**src/rtl/dmem_port_scheduler.sv**
```systemverilog
// Arbitrates the two MEM-stage issue slots onto one single-port synchronous data memory.
// Same-address pairs are merged in one cycle; other concurrent pairs are serialized (slot 1 first).
module dmem_port_scheduler #(
    parameter int ADDR_W = 11,
    parameter int DATA_W = 32,
    parameter int CNT_W  = 16
) (
    input  logic              clk,
    input  logic              rst,
    input  logic              enable,
    input  logic              rd1,
    input  logic              wr1,
    input  logic [ADDR_W-1:0] addr1,
    input  logic [DATA_W-1:0] wdata1,
    input  logic              rd2,
    input  logic              wr2,
    input  logic [ADDR_W-1:0] addr2,
    input  logic [DATA_W-1:0] wdata2,
    input  logic [DATA_W-1:0] mem_q,
    output logic [ADDR_W-1:0] mem_addr,
    output logic [DATA_W-1:0] mem_wdata,
    output logic              mem_rden,
    output logic              mem_wren,
    output logic              stall,
    output logic [DATA_W-1:0] rdata1,
    output logic [DATA_W-1:0] rdata2,
    output logic              rvalid1,
    output logic              rvalid2,
    output logic [CNT_W-1:0]  conflict_cnt
);

    // state  | meaning
    // IDLE   | accept live slot requests, merge or start serialization
    // SERVE2 | issue the buffered slot 2 access, live inputs ignored
    typedef enum logic {IDLE, SERVE2} stateT;

    stateT state, nextState;

    logic              rdEff1, rdEff2, req1, req2, sameAddr;
    logic              mergeRR, mergeWW, mergeWR, conflict;
    logic              issueTag1, issueTag2, issueFwd, capture;
    logic              tag1, tag2, fwdPend;
    logic [DATA_W-1:0] fwdData;
    logic              pendRd, pendWr;
    logic [ADDR_W-1:0] pendAddr;
    logic [DATA_W-1:0] pendWdata;

    // A slot asserting both rd and wr is treated as a store.
    assign rdEff1   = rd1 & ~wr1;
    assign rdEff2   = rd2 & ~wr2;
    assign req1     = rd1 | wr1;
    assign req2     = rd2 | wr2;
    assign sameAddr = (addr1 == addr2);
    assign mergeRR  = rdEff1 & rdEff2 & sameAddr;
    assign mergeWW  = wr1 & wr2 & sameAddr;
    assign mergeWR  = wr1 & rdEff2 & sameAddr;
    assign conflict = req1 & req2 & ~(mergeRR | mergeWW | mergeWR);

    always_ff @(posedge clk or posedge rst) begin
        if (rst) begin
            state <= IDLE;
        end else begin
            state <= nextState;
        end
    end

    always_comb begin
        nextState = state;
        if (enable) begin
            case (state)
                IDLE:    if (conflict) nextState = SERVE2;
                SERVE2:  nextState = IDLE;
                default: nextState = IDLE;
            endcase
        end
    end

    always_comb begin
        mem_addr  = addr1;
        mem_wdata = wdata1;
        mem_rden  = 1'b0;
        mem_wren  = 1'b0;
        stall     = 1'b0;
        issueTag1 = 1'b0;
        issueTag2 = 1'b0;
        issueFwd  = 1'b0;
        capture   = 1'b0;
        if (enable && !rst) begin
            case (state)
                IDLE: begin
                    if (req1 && !req2) begin
                        mem_rden  = rdEff1;
                        mem_wren  = wr1;
                        issueTag1 = rdEff1;
                    end else if (req2 && !req1) begin
                        mem_addr  = addr2;
                        mem_wdata = wdata2;
                        mem_rden  = rdEff2;
                        mem_wren  = wr2;
                        issueTag2 = rdEff2;
                    end else if (mergeRR) begin
                        mem_rden  = 1'b1;
                        issueTag1 = 1'b1;
                        issueTag2 = 1'b1;
                    end else if (mergeWW) begin
                        mem_wdata = wdata2;
                        mem_wren  = 1'b1;
                    end else if (mergeWR) begin
                        mem_wren  = 1'b1;
                        issueFwd  = 1'b1;
                    end else if (conflict) begin
                        mem_rden  = rdEff1;
                        mem_wren  = wr1;
                        issueTag1 = rdEff1;
                        stall     = 1'b1;
                        capture   = 1'b1;
                    end
                end
                SERVE2: begin
                    mem_addr  = pendAddr;
                    mem_wdata = pendWdata;
                    mem_rden  = pendRd;
                    mem_wren  = pendWr;
                    issueTag2 = pendRd;
                end
                default: ;
            endcase
        end
    end

    // Read-return tags only advance while enabled, so a frozen pipeline defers the capture.
    always_ff @(posedge clk or posedge rst) begin
        if (rst) begin
            tag1         <= 1'b0;
            tag2         <= 1'b0;
            fwdPend      <= 1'b0;
            fwdData      <= '0;
            pendRd       <= 1'b0;
            pendWr       <= 1'b0;
            pendAddr     <= '0;
            pendWdata    <= '0;
            rdata1       <= '0;
            rdata2       <= '0;
            conflict_cnt <= '0;
        end else if (enable) begin
            tag1    <= issueTag1;
            tag2    <= issueTag2;
            fwdPend <= issueFwd;
            if (issueFwd) fwdData <= wdata1;
            if (capture) begin
                pendRd    <= rdEff2;
                pendWr    <= wr2;
                pendAddr  <= addr2;
                pendWdata <= wdata2;
                if (!(&conflict_cnt)) conflict_cnt <= conflict_cnt + CNT_W'(1);
            end
            if (tag1) rdata1 <= mem_q;
            if (tag2) rdata2 <= mem_q;
            else if (fwdPend) rdata2 <= fwdData;
        end
    end

    assign rvalid1 = enable & tag1;
    assign rvalid2 = enable & (tag2 | fwdPend);

endmodule

```
**config.mk**
```make
export PLATFORM = ihp-sg13g2
export DESIGN_NAME = dmem_port_scheduler
export DESIGN_NICKNAME = d
export VERILOG_FILES = /design/src/rtl/dmem_port_scheduler.sv
export SDC_FILE = /design/constraint.sdc
export NUM_CORES = 1
export LEC_CHECK = 0
export BUFFER_PORTS_ARGS = -buffer_cell sg13g2_buf_2
export CAP_MARGIN = 30
export CORE_MARGIN = 30
export CORE_UTILIZATION = 45
export CTS_CLUSTER_DIAMETER = 50
export DETAILED_ROUTE_END_ITERATION = 6
export PLACE_DENSITY = 0.83
export SYNTH_ARGS = -nofsm -noshare
export SYNTH_HDL_FRONTEND = slang
export SYNTH_SLANG_ARGS = --single-unit
export TNS_END_PERCENT = 20
```
**constraint.sdc**
```tcl
create_clock -name clk -period 4.5 [get_ports clk]
set_input_delay 1.35 -clock clk [delete_from_list [all_inputs] [get_ports clk]]
set_output_delay 1.35 -clock clk [all_outputs]
set_load 0.05 [all_outputs]
```
==> results of run 1 <==
## critical path, stage by stage
cell and delay (ns):
buf_2 0.07, xor2_1 0.11, nor4_2 0.27, nand4_1 0.23, a21oi_2 0.25, buf_2 0.20, buf_8 0.11, a22oi_1 0.08
nand2_1 0.06, buf_2 0.15
## metrics by stage
| step | area (sq um) | utilization (%) | power (mW) |
|---|---|---|---|
| after floorplan | 14200 | - | 2.97 |
| after global placement | 16400 | 53.1 | 3.24 |
| after detailed placement | 16400 | 53.1 | 3.26 |
| after CTS | 17900 | 58.0 | 4.79 |
| after global routing | 17900 | 58.0 | 4.92 |
| final | 17900 | 58.0 | 4.77 |
## logic make-up after synthesis
group / count (synthesis) / share of synthesized area [%]
AOI/OAI and AO/OA: 146 / 10.1
DFF: 161 / 55.5
muxes: 111 / 14.2
xor gates and xnor gates: 22 / 2.25
and+or+nand+nor: 192 / 11.6
buffers and inverters: 64 / 6.40
## state kept, by name, indices dropped and copies added, names as in the netlist
name,flops
pendRd,1
fwdPend,1
pendWdata,32
pendAddr,11
tag1,1
pendWr,1
tag2,1
fwdData,32
conflict_cnt,16
state,1
rdata1,32
rdata2,32
## power groups by stage
stage | logic (mW) | clock network [mW] | registers, mW
after floorplan | 0.319 | 0 | 2.65
after global placement | 0.835 | 0 | 2.40
after detailed placement | 0.850 | 0 | 2.41
after CTS | 0.853 | 1.54 | 2.40
after global routing | 0.894 | 1.61 | 2.42
final | 0.846 | 1.53 | 2.40
## cells in the final DEF, fill, tap and decap left out, drive strengths merged
master,n
or3,1
a21o,3
nor2b,32
nand2,112
nor3,5
o21ai,50
buf,387
nand4,11
nand3,6
or2,2
and2,2
xnor2,9
mux2,111
and3,4
nor4,4
a22oi,54
xor2,13
inv,12
nor2,8
and4,2
dfrbpq,161
a21oi,39
nand2b,3
## cell type report
class	count	share of cell area [%]
Multi-Input combinational cell	471	30.4
Timing Repair Buffer	338	16.5
Clock buffer	49	8.42
Clock inverter	1	0.0305
Inverter	11	0.498
Sequential cell	161	44.2
## how the worst max path moves through the flow
stage	startpoint	end	cells past startpoint
2_1_floorplan	rst	conflict_cnt[0]	1
3_3_place_gp	addr2[5]	mem_wdata[15]	10
3_5_place_dp	addr2[5]	mem_wdata[26]	9
4_1_cts	addr2[5]	mem_wdata[26]	9
5_1_grt	addr2[5]	mem_wdata[13]	10
6_report	addr2[5]	mem_wdata[13]	10
## cell usage after synthesis, drive strengths merged (5+ instances only)
cell    count
a21oi      39
a22oi      54
buf        53
dfrbpq    161
inv        11
mux2      111
nand2     112
nand3       6
nand4      11
nor2        8
nor2b      32
nor3        5
o21ai      50
xnor2       9
xor2       13
## routing by layer
| metal | GRT usage (%) | vias up | share of wire (%) |
|---|---|---|---|
| Metal2 | 20.9 | 3032 | 53 |
| Metal4 | 0.0756 | 0 | 3.4 |
| Metal5 | 0 | - | 0 |
| Metal3 | 12.9 | 193 | 43 |
| Metal1 | - | 3244 | - |
==> impl_metrics.yaml, run 1 <==
run_status:
  status: "complete, but fails checks"
  violations: "max-fanout violations"
pwr:
  sw_frac_of_total_pct: 23.8
  clkPwrFrac_pct: 32.1
  power_frac_comb_pct: 17.7
  peakVddDrop_uv: 10400
  p_leak_nw: 946
  power.density_nw_per_um2: 267
  switchingPower_mw: 1.13
  seqPwrFrac_pct: 50.2
  internal-power_mw: 3.64
timing:
  finalSetupViolCount: 0
  fin_crit_sh_pct: 94.1
  min_period_ns: 4.24
  fmax_ghz: 0.236
  hold_ws_ns: 0.279
  hold_viol: 0
  drv_slew: 0
  tightest_slew_ns: 0.509
  drv_fanout: 1
  setup_slack_ns: 0.263
  fin_skew_ns: 0.0156
  rsz0062_at_grt: "false"
  tns_ns: 0
  slew_headroom_pct: 79.7
synth:
  ys.flop_type: "dfrbpq_1"
  synth.largest_area_cell: "dfrbpq_1"
  ys_seq_area_share_pct: 55.5
  netlist_area_sq_um: 14200
  synthDistinctLibCells: 33
  synth.area.top_cells: "dfrbpq_1, mux2_1, nand2_1"
  synth_warnings: 1
  ys_ff_latch: 161
  yosys.area.top_type_share_pct: 55.5
  syn_nets: 821
  avgSynthCellArea_sq_um: 20.4
  syn_inst: 696
detailed_routing:
  vias_per_cell: 6.27
  avgRoutedWirePerCell_um: 35.3
  drt_iter0_drc: 328
  wirelength_um: 36400
  vias: 6469
  wl_metal3_um: 15700
  drt_pass1_iterations: 4
  ant_nets: 0
  metal2_length_um: 19400
  route.metal4.wl_um: 1240
  route.detailed.drc: 0
finish:
  area_growth_pct: 25.6
  n_fill_cell: 1584
  multi_input_area_sq_um: 5430
  ff_latch_area_sq_um: 7890
  antenna-diode-count: 0
  drive_gt1_share_pct: 31.2
  instances_no_fill: 1031
  nNetsFinal: 1157
global_route:
  grt_start_max_net_pins: 17
  grt_pass1_vias: 6662
  grt_pass1_wl_um: 52700
  antenna_found_initial: 0
  grt_use_total_pct: 8.27
  grt.overflow.total: 0
floorplan:
  io_pins: 253
  tap-cell-count: 0
  die_h_um: 238
  die_area_sq_um: 56500
  rows: 46
  core_sq_um: 30800
  start_util_pct: 46.2
  die_width_um: 238
min_path:
  hold_depth: 2
  min-delay-start: "rdata2[12]"
  worstHoldPathType: "reg2reg"
  worstHoldEndpoint: "rdata2[12]"
worst_setup_path:
  startpoint_type: "input port"
  reg2regPathDepth: 11
  path_class: "in2out"
  worstPathArrival_ns: 2.89
  end_kind: "output port"
  required_ns: 3.15
  crit_path_max_fanout: 8
  r2r_end: "pendWdata[28]"
  reg2reg_from: "state"
  timing.reg2reg.setup_slack_ns: 2.41
clock_tree:
  cts_tree: "done"
  path_clk_slew_ns: 0.02
  clk_path_buf_depth: 3
  cts_root_buf: "buf_8"
  clock_sinks: 161
  htreeDepth: 5
  cts_hold_buf: 0
  cts_setup_buffers: 0
  cts-resized-gates: 0
  clk_latency_ns: 0.37
  cts_buffers: 49
flow_run:
  cap_violations: 0
placed_design:
  place_hpwl_um: 29600
  port_buffers: 252
  dp_cells: 981
  gp_congestion: 0.576
  detailedPlace.worstSlack_ns: 0.279
No activity file was read; power rests on OpenSTA's default activity.
==> run 2, diff against run 1 <==
GPL_TIMING_DRIVEN = 0   (was default)
==> impl_metrics.yaml, run 2 (synthesis gave the netlist of run 1 again) <==
finish:
  ff_latch_area_sq_um: 7890
  fin_util_pct: 60.1
  area_growth_pct: 30.1
  mostFrequentLayoutCell: "buf_2"
  instances_no_fill: 1064
  drive_gt1_share_pct: 31.6
  multi_input_area_sq_um: 5430
  nNetsFinal: 1190
  n_fill_cell: 1536
  final_cell_mix: "buf_2, dfrbpq_1, nand2_1"
  antenna-diode-count: 0
global_route:
  grt.overflow.total: 0
  antenna_found_initial: 0
  grt_use_total_pct: 8.90
  grt_pass1_wl_um: 55800
  grt_pass1_vias: 6922
  grt_start_max_net_pins: 17
worst_setup_path:
  timing.reg2reg.setup_slack_ns: 2.39
  path_buf_inv: 4
  startpoint_type: "input port"
  reg2regPathDepth: 12
  crit_family: "buffers and inverters"
  path_class: "in2out"
  crit_path_max_fanout: 8
  required_ns: 3.15
  crit_slowest_cell: "nor4_2"
  crit_chain: "buf_2, xor2_1, nor4_2, nand4_1, a21oi_2, buf_8, buf_1, a22oi_1, nand2_1, buf_2"
  reg2reg_from: "state"
  r2r_end: "pendWdata[3]"
  worstPathArrival_ns: 3.00
  cpMostUsedCell: "buf_2"
  slowest_delay_ns: 0.29
  end_kind: "output port"
floorplan:
  tap-cell-count: 0
  die_h_um: 238
  rows: 46
  io_pins: 253
  die_width_um: 238
  start_util_pct: 46.2
  core_sq_um: 30800
  die_area_sq_um: 56500
timing:
  rsz0062_at_grt: "false"
  finalSetupViolCount: 0
  drv_fanout: 1
  tightest_slew_ns: 0.290
  fin_skew_ns: 0.0157
  fmax_ghz: 0.230
  min_period_ns: 4.35
  drv_slew: 0
  slew_headroom_pct: 88.4
  hold_viol: 0
  fin_crit_sh_pct: 96.7
run_status:
  status: "complete, but fails checks"
  violations: "max-fanout violations"
placed_design:
  gp_congestion: 0.580
  place_hpwl_um: 32200
  dp_cells: 1014
  port_buffers: 250
detailed_routing:
  wirelength_um: 39200
  drt_iter0_drc: 352
  vias_per_cell: 6.34
  avgRoutedWirePerCell_um: 36.8
  vias: 6750
  drt_pass1_iterations: 5
  ant_nets: 0
  route.detailed.drc: 0
flow_run:
  cap_violations: 0
pwr:
  peakVddDrop_uv: 6360
  p_leak_nw: 925
  power.density_nw_per_um2: 259
clock_tree:
  htreeDepth: 5
  clk_path_buf_depth: 3
  clk_latency_ns: 0.37
  path_clk_slew_ns: 0.02
  cts_buffers: 49
  cts_tree: "done"
  cts_setup_buffers: 0
  cts_root_buf: "buf_8"
  clock_sinks: 161
min_path:
  worstHoldPathType: "reg2reg"
  hold_depth: 2
  min-delay-start: "rdata2[18]"
  worstHoldEndpoint: "rdata2[18]"
==> run 2: report_power, final <==
group	internal (mW)	total, mW	switching, mW
sequential	2.30	2.39	0.0955
combinational	0.302	0.870	0.568
clock	1.05	1.54	0.481
total	3.65	4.80	1.14
==> run 2: how the worst max path moves through the flow <==
stage	startpoint	end	slack (ns)	cells past startpoint
2_1_floorplan	rst	conflict_cnt[0]	0.20	1
3_3_place_gp	rst	rdata1[12]	-0.92	2
3_5_place_dp	addr2[5]	stall	-0.14	11
4_1_cts	addr2[5]	stall	0.03	11
5_1_grt	addr2[5]	mem_wdata[19]	0.01	10
6_report	addr2[5]	mem_wdata[14]	0.15	10
==> run 2: metrics by stage <==
| stage | power, mW | TNS [ns] | hold WS, ns | worst slack, ns | cell area (sq um) |
|---|---|---|---|---|---|
| 6_report | 4.80 | 0 | 0.282 | 0.148 | 18500 |
| 5_1_grt | 4.94 | 0 | 0.290 | 0.0146 | 18500 |
| 4_1_cts | 4.81 | 0 | 0.282 | 0.0275 | 18500 |
| 3_5_place_dp | 3.28 | -0.144 | 0.275 | -0.144 | 17000 |
| 3_3_place_gp | 3.26 | -136.66 | 0.271 | -0.919 | 16500 |
| 2_1_floorplan | 2.97 | 0 | 0.263 | 0.202 | 14200 |
==> run 2: timing repair <==
action,in CTS,in global routing
gates resized for setup,1,1
endpoints found under the setup margin,1,1
hold buffers,0,0
endpoints found under the hold margin,0,0
==> run 2: worst register-to-register path: cells and delay by family (launching register included) <==
kind | cells | stage delay (ns)
multiplexers | 1 | 0.23
buffers and inverters | 8 | 1.22
flip-flops | 1 | 0.16
AND/OR/NAND/NOR | 3 | 0.37
==> run 2: routing by layer <==
| metal | wire, um | track usage [%] | share of wire (%) |
|---|---|---|---|
| Metal5 | 0 | 0 | 0 |
| Metal4 | 1470 | 0.166 | 3.8 |
| Metal3 | 16900 | 13.6 | 43 |
| Metal2 | 20900 | 22.8 | 53 |
==> run 2: final cells by class <==
type                            count  share of cell area [%]
Timing Repair Buffer              318                    14.9
Sequential cell                   161                    42.6
Clock inverter                      1                  0.0294
Multi-Input combinational cell    471                    29.3
Clock buffer                       49                    8.13
Buffer                             53                    4.44
Inverter                           11                   0.481
==> run 3, diff against run 2 <==
CELL_PAD_IN_SITES_DETAIL_PLACEMENT = 0   (was default)
CELL_PAD_IN_SITES_GLOBAL_PLACEMENT = 1   (was default)
CORE_UTILIZATION = 38   (was 45)
PLACE_DENSITY = 0.86   (was 0.83)
==> impl_metrics.yaml, run 3 (synthesis gave the netlist of run 1 again) <==
pwr:
  total_power_mw: 4.80
  peakVddDrop_uv: 4230
  p_leak_nw: 1310
  power.density_nw_per_um2: 259
detailed_routing:
  drt_iter0_drc: 429
  wirelength_um: 39900
  vias: 6617
  vias_per_cell: 6.20
  route.detailed.drc: 0
  avgRoutedWirePerCell_um: 37.4
  drt_pass1_iterations: 5
  ant_nets: 0
clock_tree:
  clock_sinks: 161
  cts_hold_buf: 0
  htreeDepth: 5
  cts_buffers: 49
  cts_tree: "done"
  clk_path_buf_depth: 3
  clk_latency_ns: 0.38
  path_clk_slew_ns: 0.03
  cts_root_buf: "buf_8"
timing:
  fmax_ghz: 0.233
  tightest_slew_ns: 0.334
  drv_fanout: 1
  fin_skew_ns: 0.0200
  slew_headroom_pct: 86.7
  tns_ns: 0
  hold_viol: 0
  rsz0062_at_grt: "false"
  fin_crit_sh_pct: 95.5
  drv_slew: 0
  min_period_ns: 4.30
  hold_ws_ns: 0.280
  finalSetupViolCount: 0
finish:
  mostFrequentLayoutCell: "buf_2"
  nNetsFinal: 1194
  drive_gt1_share_pct: 31.7
  final_cell_mix: "buf_2, dfrbpq_1, nand2_1"
  fin_util_pct: 49.8
  instances_no_fill: 1068
  area_growth_pct: 30.3
  n_fill_cell: 2116
  antenna-diode-count: 0
global_route:
  grt_pass1_wl_um: 56800
  grt_pass1_vias: 6981
  grt_start_max_net_pins: 17
  antenna_found_initial: 0
  grt_use_total_pct: 8.03
  grt.overflow.total: 0
worst_setup_path:
  required_ns: 3.15
  end_kind: "output port"
  reg2reg_from: "state"
  path_class: "in2out"
  startpoint_type: "input port"
  reg2regPathDepth: 13
  timing.reg2reg.setup_slack_ns: 2.55
  crit_path_max_fanout: 8
  worstPathArrival_ns: 2.95
  r2r_end: "conflict_cnt[4]"
placed_design:
  dp_cells: 1016
  gp_congestion: 0.558
  port_buffers: 250
  place_hpwl_um: 32600
floorplan:
  die_width_um: 253
  tap-cell-count: 0
  start_util_pct: 38.2
  die_area_sq_um: 64200
  core_sq_um: 37200
  io_pins: 253
  rows: 51
  die_h_um: 253
min_path:
  worstHoldEndpoint: "rdata2[28]"
  worstHoldPathType: "reg2reg"
  min-delay-start: "rdata2[28]"
  hold_depth: 2
run_status:
  status: "complete, but fails checks"
  violations: "max-fanout violations"
flow_run:
  cap_violations: 0
run 3: changes by cell type in the layout (fill, tap and decap cells not counted), sizes merged:
cell	previous run	this run
buf	420	424
run 3: worst max-delay path by stage:
stage                   from               to  slack, ns  depth (start not counted)
floorplan                rst  conflict_cnt[0]       0.20                          1
global placement         rst       rdata2[15]      -0.99                          2
detailed placement  addr2[4]            stall      -0.31                         12
CTS                 addr2[9]            stall       0.09                         12
global route        addr2[6]    mem_wdata[19]       0.05                         11
finish              addr2[4]    mem_wdata[19]       0.20                         11
run 3: report_power, final:
group          switching [mW]  internal (mW)
Clock                   0.491           1.05
Combinational           0.561          0.303
Sequential             0.0930           2.30
run 3: cell type report:
class                      instances  area (sq um)  area share (%)
multi-input combinational        471          5430            29.3
clock inverter                     1          5.44          0.0294
timing repair buffer             322          2810            15.1
inverter                          11          88.9           0.480
clock buffer                      49          1500            8.11
sequential                       161          7890            42.5
buffer                            53           822            4.43
run 3: routing by layer:
| layer | up-vias | wire length (um) | track usage (%) | part of all wire (%) |
|---|---|---|---|---|
| Metal5 | - | 7 | 0 | 0.018 |
| Metal4 | 2 | 1060 | 0.0799 | 2.6 |
| Metal3 | 129 | 17300 | 12.5 | 43 |
| Metal2 | 3159 | 21600 | 20.4 | 54 |
| Metal1 | 3327 | - | - | - |
run 3: timing repair:
item | in CTS | in global routing
endpoints found under the setup margin | 1 | 1
setup buffers | 1 | 1
pin swaps | 1 | 1
resized for setup | 3 | 1
run 3: stage by stage:
step / cell area, sq um / setup slack [ns]
floorplan: 14200 / 0.202
global placement: 16500 / -0.989
detailed placement: 17000 / -0.311
CTS: 18500 / 0.0857
global route: 18500 / 0.0549
finish: 18500 / 0.201
run 3: worst max-delay path: stages:
cell,delay (ns)
buf_2,0.07
xor2_1,0.11
nor4_2,0.15
buf_2,0.13
nand4_1,0.18
a21oi_2,0.27
buf_8,0.15
buf_1,0.20
a22oi_1,0.11
nand2_1,0.06
buf_2,0.16
